The PDK used here is ASAP7 with modified .lib files: the timing, capacitance and power values were changed, while the .lef, .gds and wire RC files are unchanged. All results below are for the modified .lib, and differ from what the original PDK gives.

===== src/rtl/global_pkg.sv =====
// Shared definitions for the CPU/ALU pair.
//   alu_op       : 5-bit command issued by the CPU to the ALU each cycle.
//                  Encodings 21..31 are unassigned and behave as nop.
//   ASCII_*      : character codes used by the ASCII <-> binary conversions.
//   ALU_CONV_ERR : value written to ACC when a conversion fails.
package global_pkg;

    typedef enum logic [4:0] {
        op_nop        = 5'd0,
        op_lda        = 5'd1,
        op_ldb        = 5'd2,
        op_ldacc      = 5'd3,
        op_ldid       = 5'd4,
        op_mvacc2id   = 5'd5,
        op_mvacc2a    = 5'd6,
        op_mvacc2b    = 5'd7,
        op_add        = 5'd8,
        op_sub        = 5'd9,
        op_shiftl     = 5'd10,
        op_shiftr     = 5'd11,
        op_and        = 5'd12,
        op_or         = 5'd13,
        op_xor        = 5'd14,
        op_cmpe       = 5'd15,
        op_cmpl       = 5'd16,
        op_cmpg       = 5'd17,
        op_ascii2bin  = 5'd18,
        op_bin2ascii  = 5'd19,
        op_oeacc      = 5'd20
    } alu_op;

    localparam logic [7:0] ASCII_0      = 8'h30;
    localparam logic [7:0] ASCII_A      = 8'h41;
    localparam logic [7:0] ASCII_F      = 8'h46;
    localparam logic [7:0] ALU_CONV_ERR = 8'hFF;

    // Sign bit of a byte result; drives the N flag.
    function automatic logic msb8(input logic [7:0] v);
        return v[7];
    endfunction

endpackage


===== src/rtl/alu_ascii_conv.sv =====
// Combinational ASCII <-> binary converter for one hex digit.
//   a        : input byte (register A)
//   to_ascii : 1 = binary nibble to ASCII hex digit, 0 = ASCII hex digit to binary
//   result   : converted value, or ALU_CONV_ERR when the input is out of range
//   err      : 1 when the input cannot be converted
// Only upper-case 'A'..'F' are accepted as hex letters.
module alu_ascii_conv
    import global_pkg::*;
#(
    parameter int DATA_WIDTH = 8
) (
    input  logic [DATA_WIDTH-1:0] a,
    input  logic                  to_ascii,
    output logic [DATA_WIDTH-1:0] result,
    output logic                  err
);

    always_comb begin
        result = ALU_CONV_ERR;
        err    = 1'b1;
        if (to_ascii) begin
            if (a <= 8'd9) begin
                result = a + ASCII_0;
                err    = 1'b0;
            end else if (a <= 8'd15) begin
                // 10 maps onto 'A'
                result = a - 8'd10 + ASCII_A;
                err    = 1'b0;
            end
        end else begin
            if (a >= ASCII_0 && a <= ASCII_0 + 8'd9) begin
                result = a - ASCII_0;
                err    = 1'b0;
            end else if (a >= ASCII_A && a <= ASCII_F) begin
                result = a - ASCII_A + 8'd10;
                err    = 1'b0;
            end
        end
    end

endmodule


===== src/rtl/alu.sv =====
// Arithmetic/logic unit sitting directly behind the CPU.
//   Clk     : system clock, rising edge
//   Rst     : asynchronous active-high reset
//   ALU_op  : command for this cycle (global_pkg::alu_op)
//   InData  : databus value for the load commands
//   OutData : ACC while OutEn is high, otherwise 8'h00
//   OutEn   : high during any cycle carrying op_oeacc (combinational)
//   Index   : INDEX register, used by the CPU for indexed addressing
//   FlagZ   : zero / compare-true
//   FlagC   : carry out of add, or bit shifted out
//   FlagB   : borrow out of sub
//   FlagN   : bit 7 of the last arithmetic/logic result
//   FlagE   : conversion error, held until the next conversion
// Every command completes in one cycle; results are visible the cycle after.
module alu
    import global_pkg::*;
#(
    parameter int DATA_WIDTH = 8
) (
    input  logic                  Clk,
    input  logic                  Rst,
    input  alu_op                 ALU_op,
    input  logic [DATA_WIDTH-1:0] InData,
    output logic [DATA_WIDTH-1:0] OutData,
    output logic                  OutEn,
    output logic [DATA_WIDTH-1:0] Index,
    output logic                  FlagZ,
    output logic                  FlagC,
    output logic                  FlagB,
    output logic                  FlagN,
    output logic                  FlagE
);

    logic [DATA_WIDTH-1:0] a_q, b_q, acc_q, idx_q;
    logic [DATA_WIDTH-1:0] a_d, b_d, acc_d, idx_d;
    logic                  z_q, c_q, bf_q, n_q, e_q;
    logic                  z_d, c_d, bf_d, n_d, e_d;

    logic [DATA_WIDTH:0]   sum;
    logic [DATA_WIDTH-1:0] diff;
    logic [DATA_WIDTH-1:0] conv_result;
    logic                  conv_err;

    assign sum  = {1'b0, a_q} + {1'b0, b_q};
    assign diff = a_q - b_q;

    alu_ascii_conv #(
        .DATA_WIDTH (DATA_WIDTH)
    ) u_conv (
        .a        (a_q),
        .to_ascii (ALU_op == op_bin2ascii),
        .result   (conv_result),
        .err      (conv_err)
    );

    // Next-state decode; anything not listed (nop, 21..31, oeacc) holds state.
    always_comb begin
        a_d   = a_q;
        b_d   = b_q;
        acc_d = acc_q;
        idx_d = idx_q;
        z_d   = z_q;
        c_d   = c_q;
        bf_d  = bf_q;
        n_d   = n_q;
        e_d   = e_q;
        case (ALU_op)
            op_lda:      a_d   = InData;
            op_ldb:      b_d   = InData;
            op_ldacc:    acc_d = InData;
            op_ldid:     idx_d = InData;
            op_mvacc2id: idx_d = acc_q;
            op_mvacc2a:  a_d   = acc_q;
            op_mvacc2b:  b_d   = acc_q;
            op_add: begin
                acc_d = sum[DATA_WIDTH-1:0];
                c_d   = sum[DATA_WIDTH];
                z_d   = (sum[DATA_WIDTH-1:0] == '0);
                n_d   = msb8(sum[DATA_WIDTH-1:0]);
            end
            op_sub: begin
                acc_d = diff;
                bf_d  = (a_q < b_q);
                z_d   = (diff == '0);
                n_d   = msb8(diff);
            end
            op_shiftl: begin
                acc_d = {a_q[DATA_WIDTH-2:0], 1'b0};
                c_d   = a_q[DATA_WIDTH-1];
                z_d   = (a_q[DATA_WIDTH-2:0] == '0);
                n_d   = a_q[DATA_WIDTH-2];
            end
            op_shiftr: begin
                acc_d = {1'b0, a_q[DATA_WIDTH-1:1]};
                c_d   = a_q[0];
                z_d   = (a_q[DATA_WIDTH-1:1] == '0);
                n_d   = 1'b0;
            end
            op_and: begin
                acc_d = a_q & b_q;
                z_d   = ((a_q & b_q) == '0);
                n_d   = msb8(a_q & b_q);
                c_d   = 1'b0;
                bf_d  = 1'b0;
            end
            op_or: begin
                acc_d = a_q | b_q;
                z_d   = ((a_q | b_q) == '0);
                n_d   = msb8(a_q | b_q);
                c_d   = 1'b0;
                bf_d  = 1'b0;
            end
            op_xor: begin
                acc_d = a_q ^ b_q;
                z_d   = ((a_q ^ b_q) == '0);
                n_d   = msb8(a_q ^ b_q);
                c_d   = 1'b0;
                bf_d  = 1'b0;
            end
            op_cmpe: z_d = (a_q == b_q);
            op_cmpl: z_d = (a_q < b_q);
            op_cmpg: z_d = (a_q > b_q);
            op_ascii2bin, op_bin2ascii: begin
                acc_d = conv_result;
                e_d   = conv_err;
            end
            default: ;
        endcase
    end

    always_ff @(posedge Clk or posedge Rst) begin
        if (Rst) begin
            a_q   <= '0;
            b_q   <= '0;
            acc_q <= '0;
            idx_q <= '0;
            z_q   <= 1'b0;
            c_q   <= 1'b0;
            bf_q  <= 1'b0;
            n_q   <= 1'b0;
            e_q   <= 1'b0;
        end else begin
            a_q   <= a_d;
            b_q   <= b_d;
            acc_q <= acc_d;
            idx_q <= idx_d;
            z_q   <= z_d;
            c_q   <= c_d;
            bf_q  <= bf_d;
            n_q   <= n_d;
            e_q   <= e_d;
        end
    end

    // Bus drive is gated by reset so the databus is released immediately.
    assign OutEn   = !Rst && (ALU_op == op_oeacc);
    assign OutData = OutEn ? acc_q : '0;
    assign Index   = idx_q;
    assign FlagZ   = z_q;
    assign FlagC   = c_q;
    assign FlagB   = bf_q;
    assign FlagN   = n_q;
    assign FlagE   = e_q;

endmodule

===== config.mk =====
export PLATFORM = asap7
export DESIGN_NAME = alu
export DESIGN_NICKNAME = d
export VERILOG_FILES = /design/src/rtl/global_pkg.sv /design/src/rtl/alu_ascii_conv.sv /design/src/rtl/alu.sv
export SDC_FILE = /design/constraint.sdc
export NUM_CORES = 1
export LEC_CHECK = 0
export BUFFER_PORTS_ARGS = -buffer_cell BUFx3_ASAP7_75t_R
export CAP_MARGIN = 10
export CORE_MARGIN = 1
export CORE_UTILIZATION = 45
export CORNER = TC
export DETAILED_ROUTE_END_ITERATION = 7
export PLACE_DENSITY_LB_ADDON = 0.3
export SETUP_SLACK_MARGIN = 10.0
export SLEW_MARGIN = 5
export SYNTH_ARGS = -nofsm -noshare
export SYNTH_HDL_FRONTEND = slang
export SYNTH_SLANG_ARGS = --single-unit
export TC_NLDM_LIB_FILES = /design/modified/asap7sc7p5t_AO_RVT_TT_nldm_211120.lib /design/modified/asap7sc7p5t_INVBUF_RVT_TT_nldm_220122.lib /design/modified/asap7sc7p5t_OA_RVT_TT_nldm_211120.lib /design/modified/asap7sc7p5t_SIMPLE_RVT_TT_nldm_211120.lib /design/modified/asap7sc7p5t_SEQ_RVT_TT_nldm_220123.lib

===== constraint.sdc =====
# times in ps, capacitances in fF
create_clock -name Clk -period 815 [get_ports Clk]
set_clock_uncertainty 5 [all_clocks]
set_input_delay 81.5 -clock Clk [delete_from_list [all_inputs] [get_ports Clk]]
set_output_delay 81.5 -clock Clk [all_outputs]
set_load 1 [all_outputs]

===== asap7_excerpts/config.mk =====
# From asap7/config.mk (excerpt)
# The design's config.mk overrides what is set with ?=.
export DONT_USE_CELLS          = *x1p*_ASAP7* *xp*_ASAP7*
export DONT_USE_CELLS          += SDF* ICG*
export IO_PLACER_H             ?= M4
export IO_PLACER_V             ?= M5
export PLACE_DENSITY ?= 0.60
export MIN_ROUTING_LAYER       ?= M2
export MIN_CLK_ROUTING_LAYER   ?= M4
export MAX_ROUTING_LAYER       ?= M7

===== asap7_excerpts/tech.lef =====
# From asap7/lef/asap7_tech_1x_201209.lef (excerpt)
LAYER M1
  TYPE ROUTING ;
  DIRECTION VERTICAL ;
  PITCH 0.036 ;
  WIDTH 0.018 ;
END M1
LAYER M2
  TYPE ROUTING ;
  DIRECTION HORIZONTAL ;
  WIDTH 0.018 ;
  PITCH 0.045 0.036 ;
END M2
LAYER M3
  TYPE ROUTING ;
  DIRECTION VERTICAL ;
  PITCH 0.036 ;
  WIDTH 0.018 ;
END M3
LAYER M4
  TYPE ROUTING ;
  DIRECTION HORIZONTAL ;
  PITCH 0.048 ;
  WIDTH 0.024 ;
END M4
LAYER M5
  TYPE ROUTING ;
  DIRECTION VERTICAL ;
  PITCH 0.048 ;
  WIDTH 0.024 ;
END M5
LAYER M6
  TYPE ROUTING ;
  DIRECTION HORIZONTAL ;
  PITCH 0.064 ;
  WIDTH 0.032 ;
END M6
LAYER M7
  TYPE ROUTING ;
  DIRECTION VERTICAL ;
  PITCH 0.064 ;
  WIDTH 0.032 ;
  TYPE ROUTING ;
  DIRECTION VERTICAL ;
END M7
# From asap7/lef/asap7sc7p5t_28_R_1x_220121a.lef (excerpt)
SITE asap7sc7p5t
  CLASS CORE ;
  SIZE 0.054 BY 0.270 ;
END asap7sc7p5t

===== asap7_excerpts/setRC.tcl =====
# From asap7/setRC.tcl (excerpt)
# kohm/um and fF/um, for estimates until the routed wires are extracted.
set_layer_rc -layer M2 -resistance 4.62311E-02 -capacitance 1.84542E-01
set_layer_rc -layer M3 -resistance 3.63251E-02 -capacitance 1.53955E-01
set_layer_rc -layer M4 -resistance 2.03083E-02 -capacitance 1.89434E-01
set_layer_rc -layer M5 -resistance 1.93005E-02 -capacitance 1.71593E-01
set_layer_rc -layer M6 -resistance 1.18619E-02 -capacitance 1.76146E-01
set_layer_rc -layer M7 -resistance 1.25311E-02 -capacitance 1.47030E-01
set_wire_rc -signal -resistance 3.23151E-02 -capacitance 1.73323E-01
set_wire_rc -clock -resistance 5.13971E-02 -capacitance 1.44549E-01

===== asap7_excerpts/modified/cells.lib =====
/* Modified .lib (not the original ASAP7 values) */
/* An excerpt, not the whole library; the values are the modified ones that the flow read. Cells:
   for some kinds of gate, the type with the most instances after synthesis of the first run. Some
   cells of the worst setup path after synthesis of the first run are included. Some of that path's
   arcs have their delay table, with only the index points near the path's slews and loads. Where
   several tables fit an arc's edges, the slowest sets its delay; tables that set no delay on this
   path are left out. Further tables are examples, with their first few index points only. All files
   have the units and conditions of the first. Other cells, attributes and tables are omitted. */
/* /design/modified/asap7sc7p5t_AO_RVT_TT_nldm_211120.lib (modified) */
library (asap7sc7p5t_AO_RVT_TT_nldm_211120) {
  delay_model : table_lookup;
  capacitive_load_unit (1,ff);
  leakage_power_unit : "1pW";
  time_unit : "1ps";
  voltage_unit : "1V";
  input_threshold_pct_fall : 50;
  input_threshold_pct_rise : 50;
  nom_voltage : 0.7;
  output_threshold_pct_fall : 50;
  output_threshold_pct_rise : 50;
  slew_lower_threshold_pct_fall : 10;
  slew_lower_threshold_pct_rise : 10;
  slew_upper_threshold_pct_fall : 90;
  slew_upper_threshold_pct_rise : 90;
  lu_table_template (delay_template_7x7_x1) {
    variable_1 : input_net_transition;
    variable_2 : total_output_net_capacitance;
  }
  cell (AO21x1_ASAP7_75t_R) {
    area : 0.08748;
    leakage_power () {
      value : 84.9331;
    }
    pin (Y) {
      direction : output;
      function : "(A1 * A2) + (B)";
      max_capacitance : 46.08;
    }
    pin (A1) {
      direction : input;
      capacitance : 0.361416;
    }
    pin (A2) {
      direction : input;
      capacitance : 0.370513;
    }
    pin (B) {
      direction : input;
      capacitance : 0.370979;
    }
  }
  cell (AO221x1_ASAP7_75t_R) {
    area : 0.1458;
    pin (Y) {
      direction : output;
      function : "(A1 * A2) + (B1 * B2) + (C)";
      max_capacitance : 46.08;
      timing () {
        related_pin : "B2";
        timing_sense : positive_unate;
        timing_type : combinational;
        when : "(A1 * !A2 * B1 * !C)";
        cell_fall (delay_template_7x7_x1) {
          index_1 ("20, 40");
          index_2 ("0.72, 1.44");
          values ( \
            "38.2112, 42.5688", \
            "45.3158, 49.6878" \
          );
        }
      }
    }
    pin (A1) {
      direction : input;
      capacitance : 0.306742;
    }
    pin (A2) {
      direction : input;
      capacitance : 0.284444;
    }
    pin (B1) {
      direction : input;
      capacitance : 0.336593;
    }
    pin (B2) {
      direction : input;
      capacitance : 0.31522;
    }
    pin (C) {
      direction : input;
      capacitance : 0.313078;
    }
  }
}
/* /design/modified/asap7sc7p5t_INVBUF_RVT_TT_nldm_220122.lib (modified) */
library (asap7sc7p5t_INVBUF_RVT_TT_nldm_211120) {
  lu_table_template (delay_template_7x7_x1) {
    variable_1 : input_net_transition;
    variable_2 : total_output_net_capacitance;
  }
  power_lut_template (power_template_7x7_x1) {
    variable_1 : input_transition_time;
    variable_2 : total_output_net_capacitance;
  }
  cell (BUFx2_ASAP7_75t_R) {
    area : 0.0729;
    leakage_power () {
      value : 77.7628;
    }
    pin (Y) {
      direction : output;
      function : "A";
      max_capacitance : 92.16;
      timing () {
        related_pin : "A";
        timing_sense : positive_unate;
        timing_type : combinational;
        cell_fall (delay_template_7x7_x1) {
          index_1 ("20, 40");
          index_2 ("2.88, 5.76");
          values ( \
            "44.2515, 52.8256", \
            "55.1456, 63.8644" \
          );
        }
      }
      internal_power () {
        related_pin : "A";
        rise_power (power_template_7x7_x1) {
          index_1 ("5, 10, 20");
          index_2 ("1.44, 2.88, 5.76");
          values ( \
            "0.106014, 0.111083, 0.115661", \
            "0.10379, 0.108439, 0.113623", \
            "0.0991622, 0.10213, 0.105459" \
          );
        }
      }
    }
    pin (A) {
      direction : input;
      capacitance : 0.357967;
    }
  }
  cell (INVx1_ASAP7_75t_R) {
    area : 0.04374;
    leakage_power () {
      value : 24.0446;
    }
    pin (Y) {
      direction : output;
      function : "!A";
      max_capacitance : 46.08;
      timing () {
        related_pin : "A";
        timing_sense : negative_unate;
        timing_type : combinational;
        cell_rise (delay_template_7x7_x1) {
          index_1 ("20, 40, 80");
          index_2 ("0.72, 1.44, 2.88, 5.76");
          values ( \
            "21.4474, 28.2469, 39.1545, 60.0464", \
            "29.0263, 38.2924, 52.2368, 73.9295", \
            "39.005, 52.0281, 71.6703, 100.491" \
          );
        }
      }
    }
    pin (A) {
      direction : input;
      capacitance : 0.582732;
    }
  }
}
/* /design/modified/asap7sc7p5t_OA_RVT_TT_nldm_211120.lib (modified) */
library (asap7sc7p5t_OA_RVT_TT_nldm_211120) {
  lu_table_template (delay_template_7x7_x1) {
    variable_1 : input_net_transition;
    variable_2 : total_output_net_capacitance;
  }
  cell (OA211x2_ASAP7_75t_R) {
    area : 0.11664;
    leakage_power () {
      value : 66.5473;
    }
    pin (Y) {
      direction : output;
      function : "(A1 * B * C) + (A2 * B * C)";
      max_capacitance : 92.16;
      timing () {
        related_pin : "B";
        timing_sense : positive_unate;
        timing_type : combinational;
        when : "(A1 * A2 * C)";
        cell_fall (delay_template_7x7_x1) {
          index_1 ("10, 20, 40");
          index_2 ("1.44, 2.88");
          values ( \
            "56.3582, 62.5435", \
            "61.4078, 67.5633", \
            "73.0235, 79.0976" \
          );
        }
      }
    }
    pin (A1) {
      direction : input;
      capacitance : 0.400235;
    }
    pin (A2) {
      direction : input;
      capacitance : 0.423865;
    }
    pin (B) {
      direction : input;
      capacitance : 0.322926;
    }
    pin (C) {
      direction : input;
      capacitance : 0.331652;
    }
  }
}
/* /design/modified/asap7sc7p5t_SIMPLE_RVT_TT_nldm_211120.lib (modified) */
library (asap7sc7p5t_SIMPLE_RVT_TT_nldm_211120) {
  lu_table_template (delay_template_7x7_x1) {
    variable_1 : input_net_transition;
    variable_2 : total_output_net_capacitance;
  }
  power_lut_template (power_template_7x7_x1) {
    variable_1 : input_transition_time;
    variable_2 : total_output_net_capacitance;
  }
  cell (AND2x2_ASAP7_75t_R) {
    area : 0.08748;
    leakage_power () {
      value : 56.9187;
    }
    pin (Y) {
      direction : output;
      function : "(A * B)";
      max_capacitance : 92.16;
      timing () {
        related_pin : "A";
        timing_sense : positive_unate;
        timing_type : combinational;
        cell_rise (delay_template_7x7_x1) {
          index_1 ("5, 10");
          index_2 ("1.44, 2.88");
          values ( \
            "19.2292, 22.775", \
            "20.4278, 23.963" \
          );
        }
      }
    }
    pin (A) {
      direction : input;
      capacitance : 0.478493;
    }
    pin (B) {
      direction : input;
      capacitance : 0.521059;
    }
  }
  cell (FAx1_ASAP7_75t_R) {
    area : 0.20412;
    pin (CON) {
      direction : output;
      function : "(!A * !B) + (!A * !CI) + (!B * !CI)";
      max_capacitance : 46.08;
      timing () {
        related_pin : "CI";
        timing_sense : negative_unate;
        timing_type : combinational;
        when : "(A * !B)";
        cell_fall (delay_template_7x7_x1) {
          index_1 ("40, 80, 160");
          index_2 ("0.72, 1.44");
          values ( \
            "38.8621, 47.1895", \
            "50.7633, 61.61", \
            "65.7004, 80.5705" \
          );
        }
      }
    }
    pin (SN) {
      direction : output;
      function : "(A * B * !CI) + (A * !B * CI) + (!A * B * CI) + (!A * !B * !CI)";
      max_capacitance : 46.08;
    }
    pin (A) {
      direction : input;
      capacitance : 1.46157;
    }
    pin (B) {
      direction : input;
      capacitance : 1.59737;
    }
    pin (CI) {
      direction : input;
      capacitance : 1.19557;
    }
  }
  cell (MAJx2_ASAP7_75t_R) {
    area : 0.13122;
    leakage_power () {
      value : 76.69;
    }
    pin (Y) {
      direction : output;
      function : "(A * B) + (A * C) + (B * C)";
      max_capacitance : 92.16;
    }
    pin (A) {
      direction : input;
      capacitance : 0.478094;
    }
    pin (B) {
      direction : input;
      capacitance : 0.902168;
    }
    pin (C) {
      direction : input;
      capacitance : 0.767208;
    }
  }
  cell (NAND2x1_ASAP7_75t_R) {
    area : 0.08748;
    leakage_power () {
      value : 54.7413;
    }
    pin (Y) {
      direction : output;
      function : "(!A) + (!B)";
      max_capacitance : 46.08;
      timing () {
        related_pin : "A";
        timing_sense : negative_unate;
        timing_type : combinational;
        cell_rise (delay_template_7x7_x1) {
          index_1 ("5, 10, 20");
          index_2 ("0.72, 1.44, 2.88");
          values ( \
            "13.4902, 17.3437, 24.8596", \
            "15.7203, 19.7002, 27.1911", \
            "20.4759, 24.3809, 31.9645" \
          );
        }
      }
      internal_power () {
        related_pin : "B";
        rise_power (power_template_7x7_x1) {
          index_1 ("5, 10");
          index_2 ("0.72, 1.44");
          values ( \
            "0.116337, 0.120965", \
            "0.11176, 0.115386" \
          );
        }
      }
    }
    pin (A) {
      direction : input;
      capacitance : 0.802048;
    }
    pin (B) {
      direction : input;
      capacitance : 0.802168;
    }
  }
  cell (NOR2x1_ASAP7_75t_R) {
    area : 0.08748;
    leakage_power () {
      value : 30.3632;
    }
    pin (Y) {
      direction : output;
      function : "(!A * !B)";
      max_capacitance : 46.08;
      timing () {
        related_pin : "A";
        timing_sense : negative_unate;
        timing_type : combinational;
        cell_rise (delay_template_7x7_x1) {
          index_1 ("5, 10, 20");
          index_2 ("0.72, 1.44, 2.88");
          values ( \
            "11.6802, 15.211, 22.1669", \
            "13.5724, 17.1312, 24.1233", \
            "16.5768, 20.5368, 27.5664" \
          );
        }
      }
    }
    pin (A) {
      direction : input;
      capacitance : 0.881197;
    }
    pin (B) {
      direction : input;
      capacitance : 0.895118;
    }
  }
  cell (OR4x1_ASAP7_75t_R) {
    area : 0.10206;
    leakage_power () {
      value : 61.2906;
    }
    pin (Y) {
      direction : output;
      function : "(A) + (B) + (C) + (D)";
      max_capacitance : 46.08;
      timing () {
        related_pin : "A";
        timing_sense : positive_unate;
        timing_type : combinational;
        cell_rise (delay_template_7x7_x1) {
          index_1 ("5, 10");
          index_2 ("0.72, 1.44");
          values ( \
            "17.1406, 21.034", \
            "19.2931, 23.1681" \
          );
        }
      }
    }
    pin (A) {
      direction : input;
      capacitance : 0.435208;
    }
    pin (B) {
      direction : input;
      capacitance : 0.402854;
    }
    pin (C) {
      direction : input;
      capacitance : 0.399877;
    }
    pin (D) {
      direction : input;
      capacitance : 0.414079;
    }
  }
  cell (TIEHIx1_ASAP7_75t_R) {
    area : 0.04374;
    leakage_power () {
      value : 0.385807;
    }
    pin (H) {
      direction : output;
      function : "1";
    }
  }
  cell (XNOR2x2_ASAP7_75t_R) {
    area : 0.16038;
    leakage_power () {
      value : 120.634;
    }
    pin (Y) {
      direction : output;
      function : "(A * B) + (!A * !B)";
      max_capacitance : 92.16;
      timing () {
        related_pin : "A";
        timing_sense : positive_unate;
        timing_type : combinational;
        when : "B";
        cell_rise (delay_template_7x7_x1) {
          index_1 ("5, 10");
          index_2 ("1.44, 2.88, 5.76");
          values ( \
            "22.1207, 25.8538, 32.2649", \
            "23.287, 27.0197, 33.432" \
          );
        }
      }
    }
    pin (A) {
      direction : input;
      capacitance : 0.671132;
    }
    pin (B) {
      direction : input;
      capacitance : 0.64884;
    }
  }
}
/* /design/modified/asap7sc7p5t_SEQ_RVT_TT_nldm_220123.lib (modified) */
library (asap7sc7p5t_SEQ_RVT_TT_nldm_220123) {
  lu_table_template (delay_template_7x7) {
    variable_1 : input_net_transition;
    variable_2 : total_output_net_capacitance;
  }
  power_lut_template (passive_power_template_7x1) {
    variable_1 : input_transition_time;
  }
  cell (DFFASRHQNx1_ASAP7_75t_R) {
    area : 0.37908;
    leakage_power () {
      value : 176.019;
    }
    pin (QN) {
      direction : output;
      function : "IQN";
      max_capacitance : 46.08;
      timing () {
        related_pin : "CLK";
        timing_sense : non_unate;
        timing_type : rising_edge;
        cell_fall (delay_template_7x7) {
          index_1 ("5, 10");
          index_2 ("1.44, 2.88");
          values ( \
            "70.3409, 81.3315", \
            "72.4281, 83.4239" \
          );
        }
      }
    }
    pin (CLK) {
      direction : input;
      capacitance : 0.305513;
      internal_power () {
        when : "(!D * !RESETN * !SETN * !QN)";
        rise_power (passive_power_template_7x1) {
          index_1 ("5, 10, 20");
          values ( \
            "0.138847, 0.137336, 0.134799" \
          );
        }
      }
    }
    pin (D) {
      direction : input;
      capacitance : 0.370708;
    }
    pin (RESETN) {
      direction : input;
      capacitance : 0.488261;
    }
    pin (SETN) {
      direction : input;
      capacitance : 0.712437;
    }
    ff (IQN,IQNN) {
      clear : "!SETN";
      clocked_on : "CLK";
      next_state : "!D";
      preset : "!RESETN";
    }
  }
}

(results with the modified .lib)
=== The excerpt's cells in the synthesized netlist of the first run ===
{| class="wikitable"
|+ Cells by type
! cell !! count !! area of all instances (um^2)
|-
| NAND2x1 || 46 || 4.024
|-
| INVx1 || 46 || 2.012
|-
| BUFx2 || 44 || 3.208
|-
| DFFASRHQNx1 || 37 || 14.026
|-
| OA211x2 || 27 || 3.149
|-
| NOR2x1 || 24 || 2.100
|-
| AO21x1 || 23 || 2.012
|-
| AND2x2 || 19 || 1.662
|-
| XNOR2x2 || 13 || 2.085
|-
| OR4x1 || 11 || 1.123
|-
| MAJx2 || 10 || 1.312
|-
| AO221x1 || 6 || 0.875
|-
| FAx1 || 3 || 0.612
|-
| TIEHIx1 || 1 || 0.044
|-
| other types (23) || 168 || 19.464
|-
| total || 478 || 57.708
|}

=== Worst setup path after synthesis of the first run, arc by arc ===
OpenSTA, ideal clock, no wires.

* Path kind: flip-flop to flip-flop
* Launch clock arrival: 0.0 ps

{| class="wikitable"
|+ Arcs
! cell !! pins !! edges !! input transition (ps) !! load (fF) !! arc delay (ps) !! output arrival (ps)
|-
| DFFASRHQNx1 || CLK -> QN || rise -> fall || 0.0 || 1.96 || 72.2 || 72.2
|-
| BUFx2 || A -> Y || fall -> fall || 38.1 || 4.09 || 57.8 || 130.0
|-
| INVx1 || A -> Y || fall -> rise || 31.2 || 1.60 || 35.3 || 165.2
|-
| FAx1 || B -> CON || rise -> fall || 41.0 || 1.35 || 48.8 || 214.0
|-
| INVx1 || A -> Y || fall -> rise || 57.8 || 1.19 || 40.7 || 254.6
|-
| FAx1 || CI -> CON || rise -> fall || 46.6 || 1.35 || 48.5 || 303.1
|-
| MAJx2 || C -> Y || fall -> fall || 58.7 || 0.77 || 61.7 || 364.8
|-
| MAJx2 || C -> Y || fall -> fall || 16.7 || 1.42 || 48.7 || 413.5
|-
| AO221x1 || B2 -> Y || fall -> fall || 20.3 || 0.48 || 36.9 || 450.4
|-
| OA21x2 || A2 -> Y || fall -> fall || 13.1 || 1.17 || 38.9 || 489.3
|-
| OA211x2 || B -> Y || fall -> fall || 16.2 || 0.91 || 57.2 || 546.5
|-
| OAI22x1 || B2 -> Y || fall -> rise || 21.1 || 0.37 || 24.1 || 570.6
|}

* Arrival: 570.6 ps
* Data required time: 780.3 ps
* Setup slack: 209.7 ps

(results with the modified .lib)
==> results.json, run 1 <==
{
  "dpl_cell_area_sq_um": 61.0,
  "cts_sinks": 37,
  "crit_path_end_kind": "register",
  "first_pass_iters": 4,
  "place_congestion": 0.594,
  "grt_pass1_wl_mm": 2.19,
  "cts_buffers": 5,
  "swShare": 0.484,
  "pwr-share-seq": 0.284,
  "wl_m3_um": 727,
  "fin_crit_sh": 0.790,
  "crit_path_start": "b_q[1]",
  "power.density_nw_per_um2": 3240,
  "ir_drop_v": 0.00131,
  "max_cap_viol_count": 0,
  "vias_per_cell": 8.04,
  "dieHeight_um": 13.3,
  "ys_seq_area_frac": 0.243,
  "cts_tree": "done",
  "grt_pass1_vias": 4158,
  "ys.flop_type": "DFFASRHQNx1",
  "core_area_sq_um": 125,
  "status": "finished clean",
  "endpoint": "acc_q[7]",
  "final_antenna_net_count": 0,
  "cts-root-buf": "BUFx4",
  "clkPwrFrac": 0.136,
  "wl_m2_um": 501,
  "post_cts_resized": 0,
  "rsz0062_at_grt": "false",
  "grt.overflow.total": 0,
  "rows": 41,
  "ctsHoldBuffers": 0,
  "wire_per_inst_um": 2.43,
  "required_ps": 876,
  "cts_setup_buffers": 0,
  "drcViolationCount": 0,
  "drt_iter0_drc": 166,
  "hp-class": "input port to register",
  "relSlewSlack": 0.264,
  "slew_violations": 0,
  "clock_path_buffers": 2,
  "antenna_cells": 0,
  "worstMarginPinSlew_ps": 236,
  "avgSynthCellArea_sq_um": 0.121,
  "fill_cells": 700,
  "clock_latency_ps": 92,
  "ys_types": 37,
  "finalCriticalPeriod_ps": 644,
  "finalSetupTns_ps": 0,
  "wl_m4_um": 158,
  "r2r_start": "b_q[1]",
  "cts.htree.levels": 2,
  "async_reset_ff_frac": 1.00,
  "syn_to_final_growth_pct": 7.30,
  "synth_cells": 478,
  "vias": 4746,
  "hold_viol_final": 0,
  "internal_power_uw": 103,
  "critPathArrivalTime_ps": 705,
  "grt_max_degree": 38,
  "synth_seq_cells": 37,
  "wirelength_mm": 1.44,
  "dp_hpwl_mm": 1.07,
  "p_switching_uw": 97.2,
  "rr_worst_depth": 10,
  "regToRegEndpoint": "acc_q[7]",
  "hold_slack_ps": 29.6,
  "nets": 525,
  "setup_violations": 0,
  "die_x_um": 13.3,
  "worstPathMaxFanout": 8,
  "max_freq_ghz": 1.55,
  "yosys_warnings": 1,
  "crit_type": "register to register",
  "syn-cell-area_sq_um": 57.7,
  "grt_util_all_layers": 0.0965,
  "start_util": 0.462,
  "path_clk_slew_ps": 33,
  "combPwrFrac": 0.580,
  "final_cell_area_sq_um": 61.9,
  "io_pins": 37,
  "timing.reg2reg.setup_slack_ps": 171,
  "drive_gt1_frac": 0.346,
  "port_buffers": 36,
  "dieArea_sq_um": 178,
  "cp-start-kind": "register",
  "leakage_nw": 24.5
}
## layout make-up
class	count	area (sq um)	share of cell area
Multi-Input combinational cell	341	37.4	0.604
Sequential cell	37	14.0	0.227
Timing Repair Buffer	38	3.44	0.0556
Tap cell	82	2.39	0.0386
Inverter	47	2.08	0.0337
Tie cell	37	1.62	0.0261
Clock buffer	6	0.831	0.0134
Clock inverter	2	0.102	0.00165
## worst max-delay path, stage by stage (launching register included)
cell and delay (ps):
DFFASRHQNx1 112, INVx1 54, FAx1 61, INVx1 46, FAx1 54, MAJx2 70, MAJx2 52, AO221x1 40
OA21x2 41, OA211x2 58, OAI22x1 25
## worst min path at each step
stage,from,to,slack (ps),cells past startpoint
5_1_grt,InData[4],acc_q[4],27,3
6_report,InData[4],acc_q[4],30,3
2_1_floorplan,FlagC,FlagC,59,1
4_1_cts,InData[4],acc_q[4],29,3
3_5_place_dp,FlagC,FlagC,62,1
3_3_place_gp,FlagC,FlagC,61,1
## state kept, by name, indices dropped and copies added (netlist names)
name   count
Index      8
a_q        8
acc_q      8
b_q        8
FlagB      1
FlagC      1
FlagE      1
FlagN      1
FlagZ      1
## cells by family (layout without fill, tap and decap cells)
family          Yosys count  in the layout  share of synthesized area
simple gates            163            163                      0.261
xor+xnor                 20             20                     0.0556
flops                    37             37                      0.243
other cells               1             37                   0.000758
compound gates          145            145                      0.298
buf+inv                  99             93                      0.108
fa+ha+maj                13             13                     0.0334
## placed cells by master (no fill, tap or decap), types with 6 or more instances in the layout
cell,Yosys,layout
INVx1,46,46
NAND2x1,46,46
DFFASRHQNx1,37,37
TIEHIx1,1,37
BUFx3,4,36
OA211x2,27,27
OA21x2,27,27
NOR2x1,24,24
AO21x1,23,23
AND2x2,19,19
AND3x1,18,18
AOI21x1,17,17
XNOR2x2,13,13
AND4x1,12,12
OR3x1,11,11
OR4x1,11,11
OR2x2,10,10
MAJx2,10,10
AO32x1,8,8
OAI21x1,7,7
OA22x2,7,7
XOR2x2,7,7
OA222x2,6,6
AO221x1,6,6
## power groups by stage
stage | clock network, mW | logic [mW] | registers [mW]
after floorplan | 0 | 0.114 | 0.0410
after global placement | 0 | 0.114 | 0.0574
after detailed placement | 0 | 0.115 | 0.0576
after CTS | 0.0276 | 0.115 | 0.0567
after global routing | 0.0294 | 0.122 | 0.0583
final | 0.0272 | 0.116 | 0.0570
## routing by layer
| layer | up-vias | part of all wire | track usage |
|---|---|---|---|
| M4 | 51 | 0.11 | 0.0139 |
| M7 | - | 0 | 0 |
| M2 | 2615 | 0.35 | 0.229 |
| M5 | 0 | 0.034 | 0.0264 |
| M3 | 376 | 0.51 | 0.200 |
| M1 | 1704 | - | - |
| M6 | 0 | 0 | 0 |
## cells in the mapped netlist (5+ instances only)
library cell  instances  share of area
OR3x1                11          0.017
AO32x1                8          0.016
BUFx2                44          0.056
NAND2x1              46          0.070
OAI21x1               7          0.014
OA21x2               27          0.048
MAJx2                10          0.023
XOR2x2                7          0.019
NOR2x1               24          0.036
OA211x2              27          0.055
OR4x1                11          0.019
DFFASRHQNx1          37           0.24
AND4x1               12          0.021
OA22x2                7          0.018
OA222x2               6          0.018
AND3x1               18          0.027
OR5x1                 5          0.010
AOI21x1              17          0.034
AND2x2               19          0.029
OR2x2                10          0.015
AO221x1               6          0.015
AO21x1               23          0.035
INVx1                46          0.035
OAI22x1               5          0.013
XNOR2x2              13          0.036
## metrics by stage
step	setup slack (ps)	utilization	power [mW]	instances
5_1_grt	155	0.496	0.210	590
2_1_floorplan	210	-	0.155	514
3_5_place_dp	185	0.488	0.172	582
6_report	171	0.496	0.201	590
4_1_cts	177	0.496	0.200	590
3_3_place_gp	190	0.488	0.171	582
No activity file was read; power rests on OpenSTA's default activity.
==> run 2: changes to the inputs <==
clock period = 540 ps   (was 815 ps; I/O delays follow)
(results with the modified .lib)
==> results.json, run 2 (synthesis results as in run 1) <==
{
  "status": "finished with violations",
  "violations": "negative setup slack",
  "core_area_sq_um": 125,
  "io_pins": 37,
  "clock_latency_ps": 93,
  "gr-usage-m3": 0.221,
  "regToRegEndpoint": "acc_q[7]",
  "cts_tree": "done",
  "relSlewSlack": 0.266,
  "wirelength_mm": 1.56,
  "m2_usage": 0.244,
  "setup_slack_ps": -48.7,
  "critPathArrivalTime_ps": 653,
  "cts_sinks": 37,
  "leakage_nw": 28.8,
  "cts.htree.levels": 2,
  "grt_pass1_wl_mm": 2.36,
  "syn_to_final_growth_pct": 14.9,
  "rsz0062_at_grt": "true",
  "grt_pass1_vias": 4353,
  "antenna_cells": 0,
  "path_cells": "INVx2 > NOR2x1 > FAx1 > INVx1 > FAx1 > MAJx2 > MAJx2 > AOI211x1 > OA21x2 > OA211x2 > OAI22x1",
  "crit_path_start": "a_q[0]",
  "use_m4": 0.0224,
  "grt_max_degree": 38,
  "max_cap_viol_count": 0,
  "total_power_uw": 325,
  "place_congestion": 0.651,
  "rows": 41,
  "worstMarginPinSlew_ps": 235,
  "drive_gt1_frac": 0.388,
  "drcViolationCount": 0,
  "grt_busiest_layer": "M2",
  "ir_drop_v": 0.00206,
  "required_ps": 604,
  "hold_depth": 3,
  "r2r_start": "a_q[0]",
  "crit_type": "register to register",
  "cts-root-buf": "BUFx4",
  "die_x_um": 13.3,
  "hp-class": "input port to register",
  "first_pass_iters": 4,
  "grt_util_all_layers": 0.105,
  "final_common_cell": "NAND2x1",
  "setup_violations": 2,
  "nets": 556,
  "dieHeight_um": 13.3,
  "dp_hpwl_mm": 1.14,
  "vias": 5024,
  "timing.reg2reg.setup_slack_ps": -49,
  "finalCriticalPeriod_ps": 589,
  "final_antenna_net_count": 0,
  "drt_iter0_drc": 152,
  "power.density_nw_per_um2": 4910,
  "slowest_delay_ps": 85,
  "final_util": 0.531,
  "worstPathMaxFanout": 3,
  "dp.cells": 601,
  "crit_path_end_kind": "register",
  "hold_viol_final": 0,
  "grt.overflow.total": 0,
  "max_freq_ghz": 1.70,
  "fill_cells": 680,
  "final_cells": 621,
  "path_clk_slew_ps": 33,
  "final_cell_mix": "NAND2x1 (46), INVx1 (45), DFFASRHQNx1 (37), TIEHIx1 (37), BUFx3 (36)",
  "slew_violations": 0,
  "port_buffers": 36,
  "critPathSlowestCell": "DFFASRHQNx1",
  "hold_end": "acc_q[7]",
  "post_cts_resized": 0,
  "cts_buffers": 5,
  "rr_worst_depth": 11,
  "vias_per_cell": 8.09,
  "dieArea_sq_um": 178,
  "wire_per_inst_um": 2.51,
  "start_util": 0.462,
  "hp-start": "InData[7]",
  "clock_path_buffers": 2,
  "cp-start-kind": "register",
  "fin_crit_sh": 1.09
}
-- run 2: repair_timing --
action,4_1_cts,5_1_grt
hold buffers,2,0
setup endpoints to repair,3,6
setup buffers,1,9
pin swaps,2,7
hold endpoints to repair,2,0
-- run 2: critical path, delay by kind of cell, from the launching register on --
kind	cells	cell delay, ps
adder cells (fa/ha/maj)	4	224
flip-flops	1	85
AO/OA/AOI/OAI	4	152
buffers and inverters	2	76
AND/OR/NAND/NOR	1	21
-- run 2: final cells by class --
| cell class | instances | area (sq um) | area share |
|---|---|---|---|
| Clock buffer | 6 | 0.831 | 0.0125 |
| Clock inverter | 2 | 0.102 | 0.00154 |
| Inverter | 47 | 2.10 | 0.0317 |
| Multi-Input combinational cell | 341 | 37.4 | 0.565 |
| Sequential cell | 37 | 14.0 | 0.211 |
| Tap cell | 82 | 2.39 | 0.0361 |
| Tie cell | 37 | 1.62 | 0.0244 |
| Timing Repair Buffer | 69 | 7.81 | 0.118 |
-- run 2: through the flow --
step	setup slack, ps	hold slack (ps)	setup TNS, ps	instance area, sq um
global route	-72.7	5.39	-153	66.3
finish	-48.7	4.67	-88.4	66.3
detailed placement	-42.6	61.9	-84.8	63.8
floorplan	-41.5	58.6	-106	59.6
global placement	-34.1	61.9	-66.7	63.8
CTS	-44.0	5.40	-79.3	65.0
-- run 2: worst max path at each step --
| stage | endpoint | depth (start not counted) | slack, ps |
|---|---|---|---|
| 2_1_floorplan | acc_q[7] | 11 | -42 |
| 3_3_place_gp | acc_q[7] | 11 | -34 |
| 3_5_place_dp | acc_q[7] | 11 | -43 |
| 4_1_cts | acc_q[7] | 11 | -44 |
| 5_1_grt | acc_q[7] | 11 | -73 |
| 6_report | acc_q[7] | 11 | -49 |
-- run 2: power breakdown --
group | switching [mW] | total (mW) | leakage, nW | internal (mW)
clock | 0.0232 | 0.0415 | 0.668 | 0.0183
combinational | 0.107 | 0.210 | 24.0 | 0.103
sequential | 0.0230 | 0.0742 | 4.20 | 0.0512
total | 0.153 | 0.325 | 28.8 | 0.172
-- run 2: routing by layer --
| layer | wire (um) | up-vias |
|---|---|---|
| M6 | 0 | 0 |
| M2 | 541 | 2785 |
| M7 | 0 | - |
| M5 | 34 | 0 |
| M4 | 188 | 44 |
| M3 | 797 | 429 |
| M1 | - | 1766 |
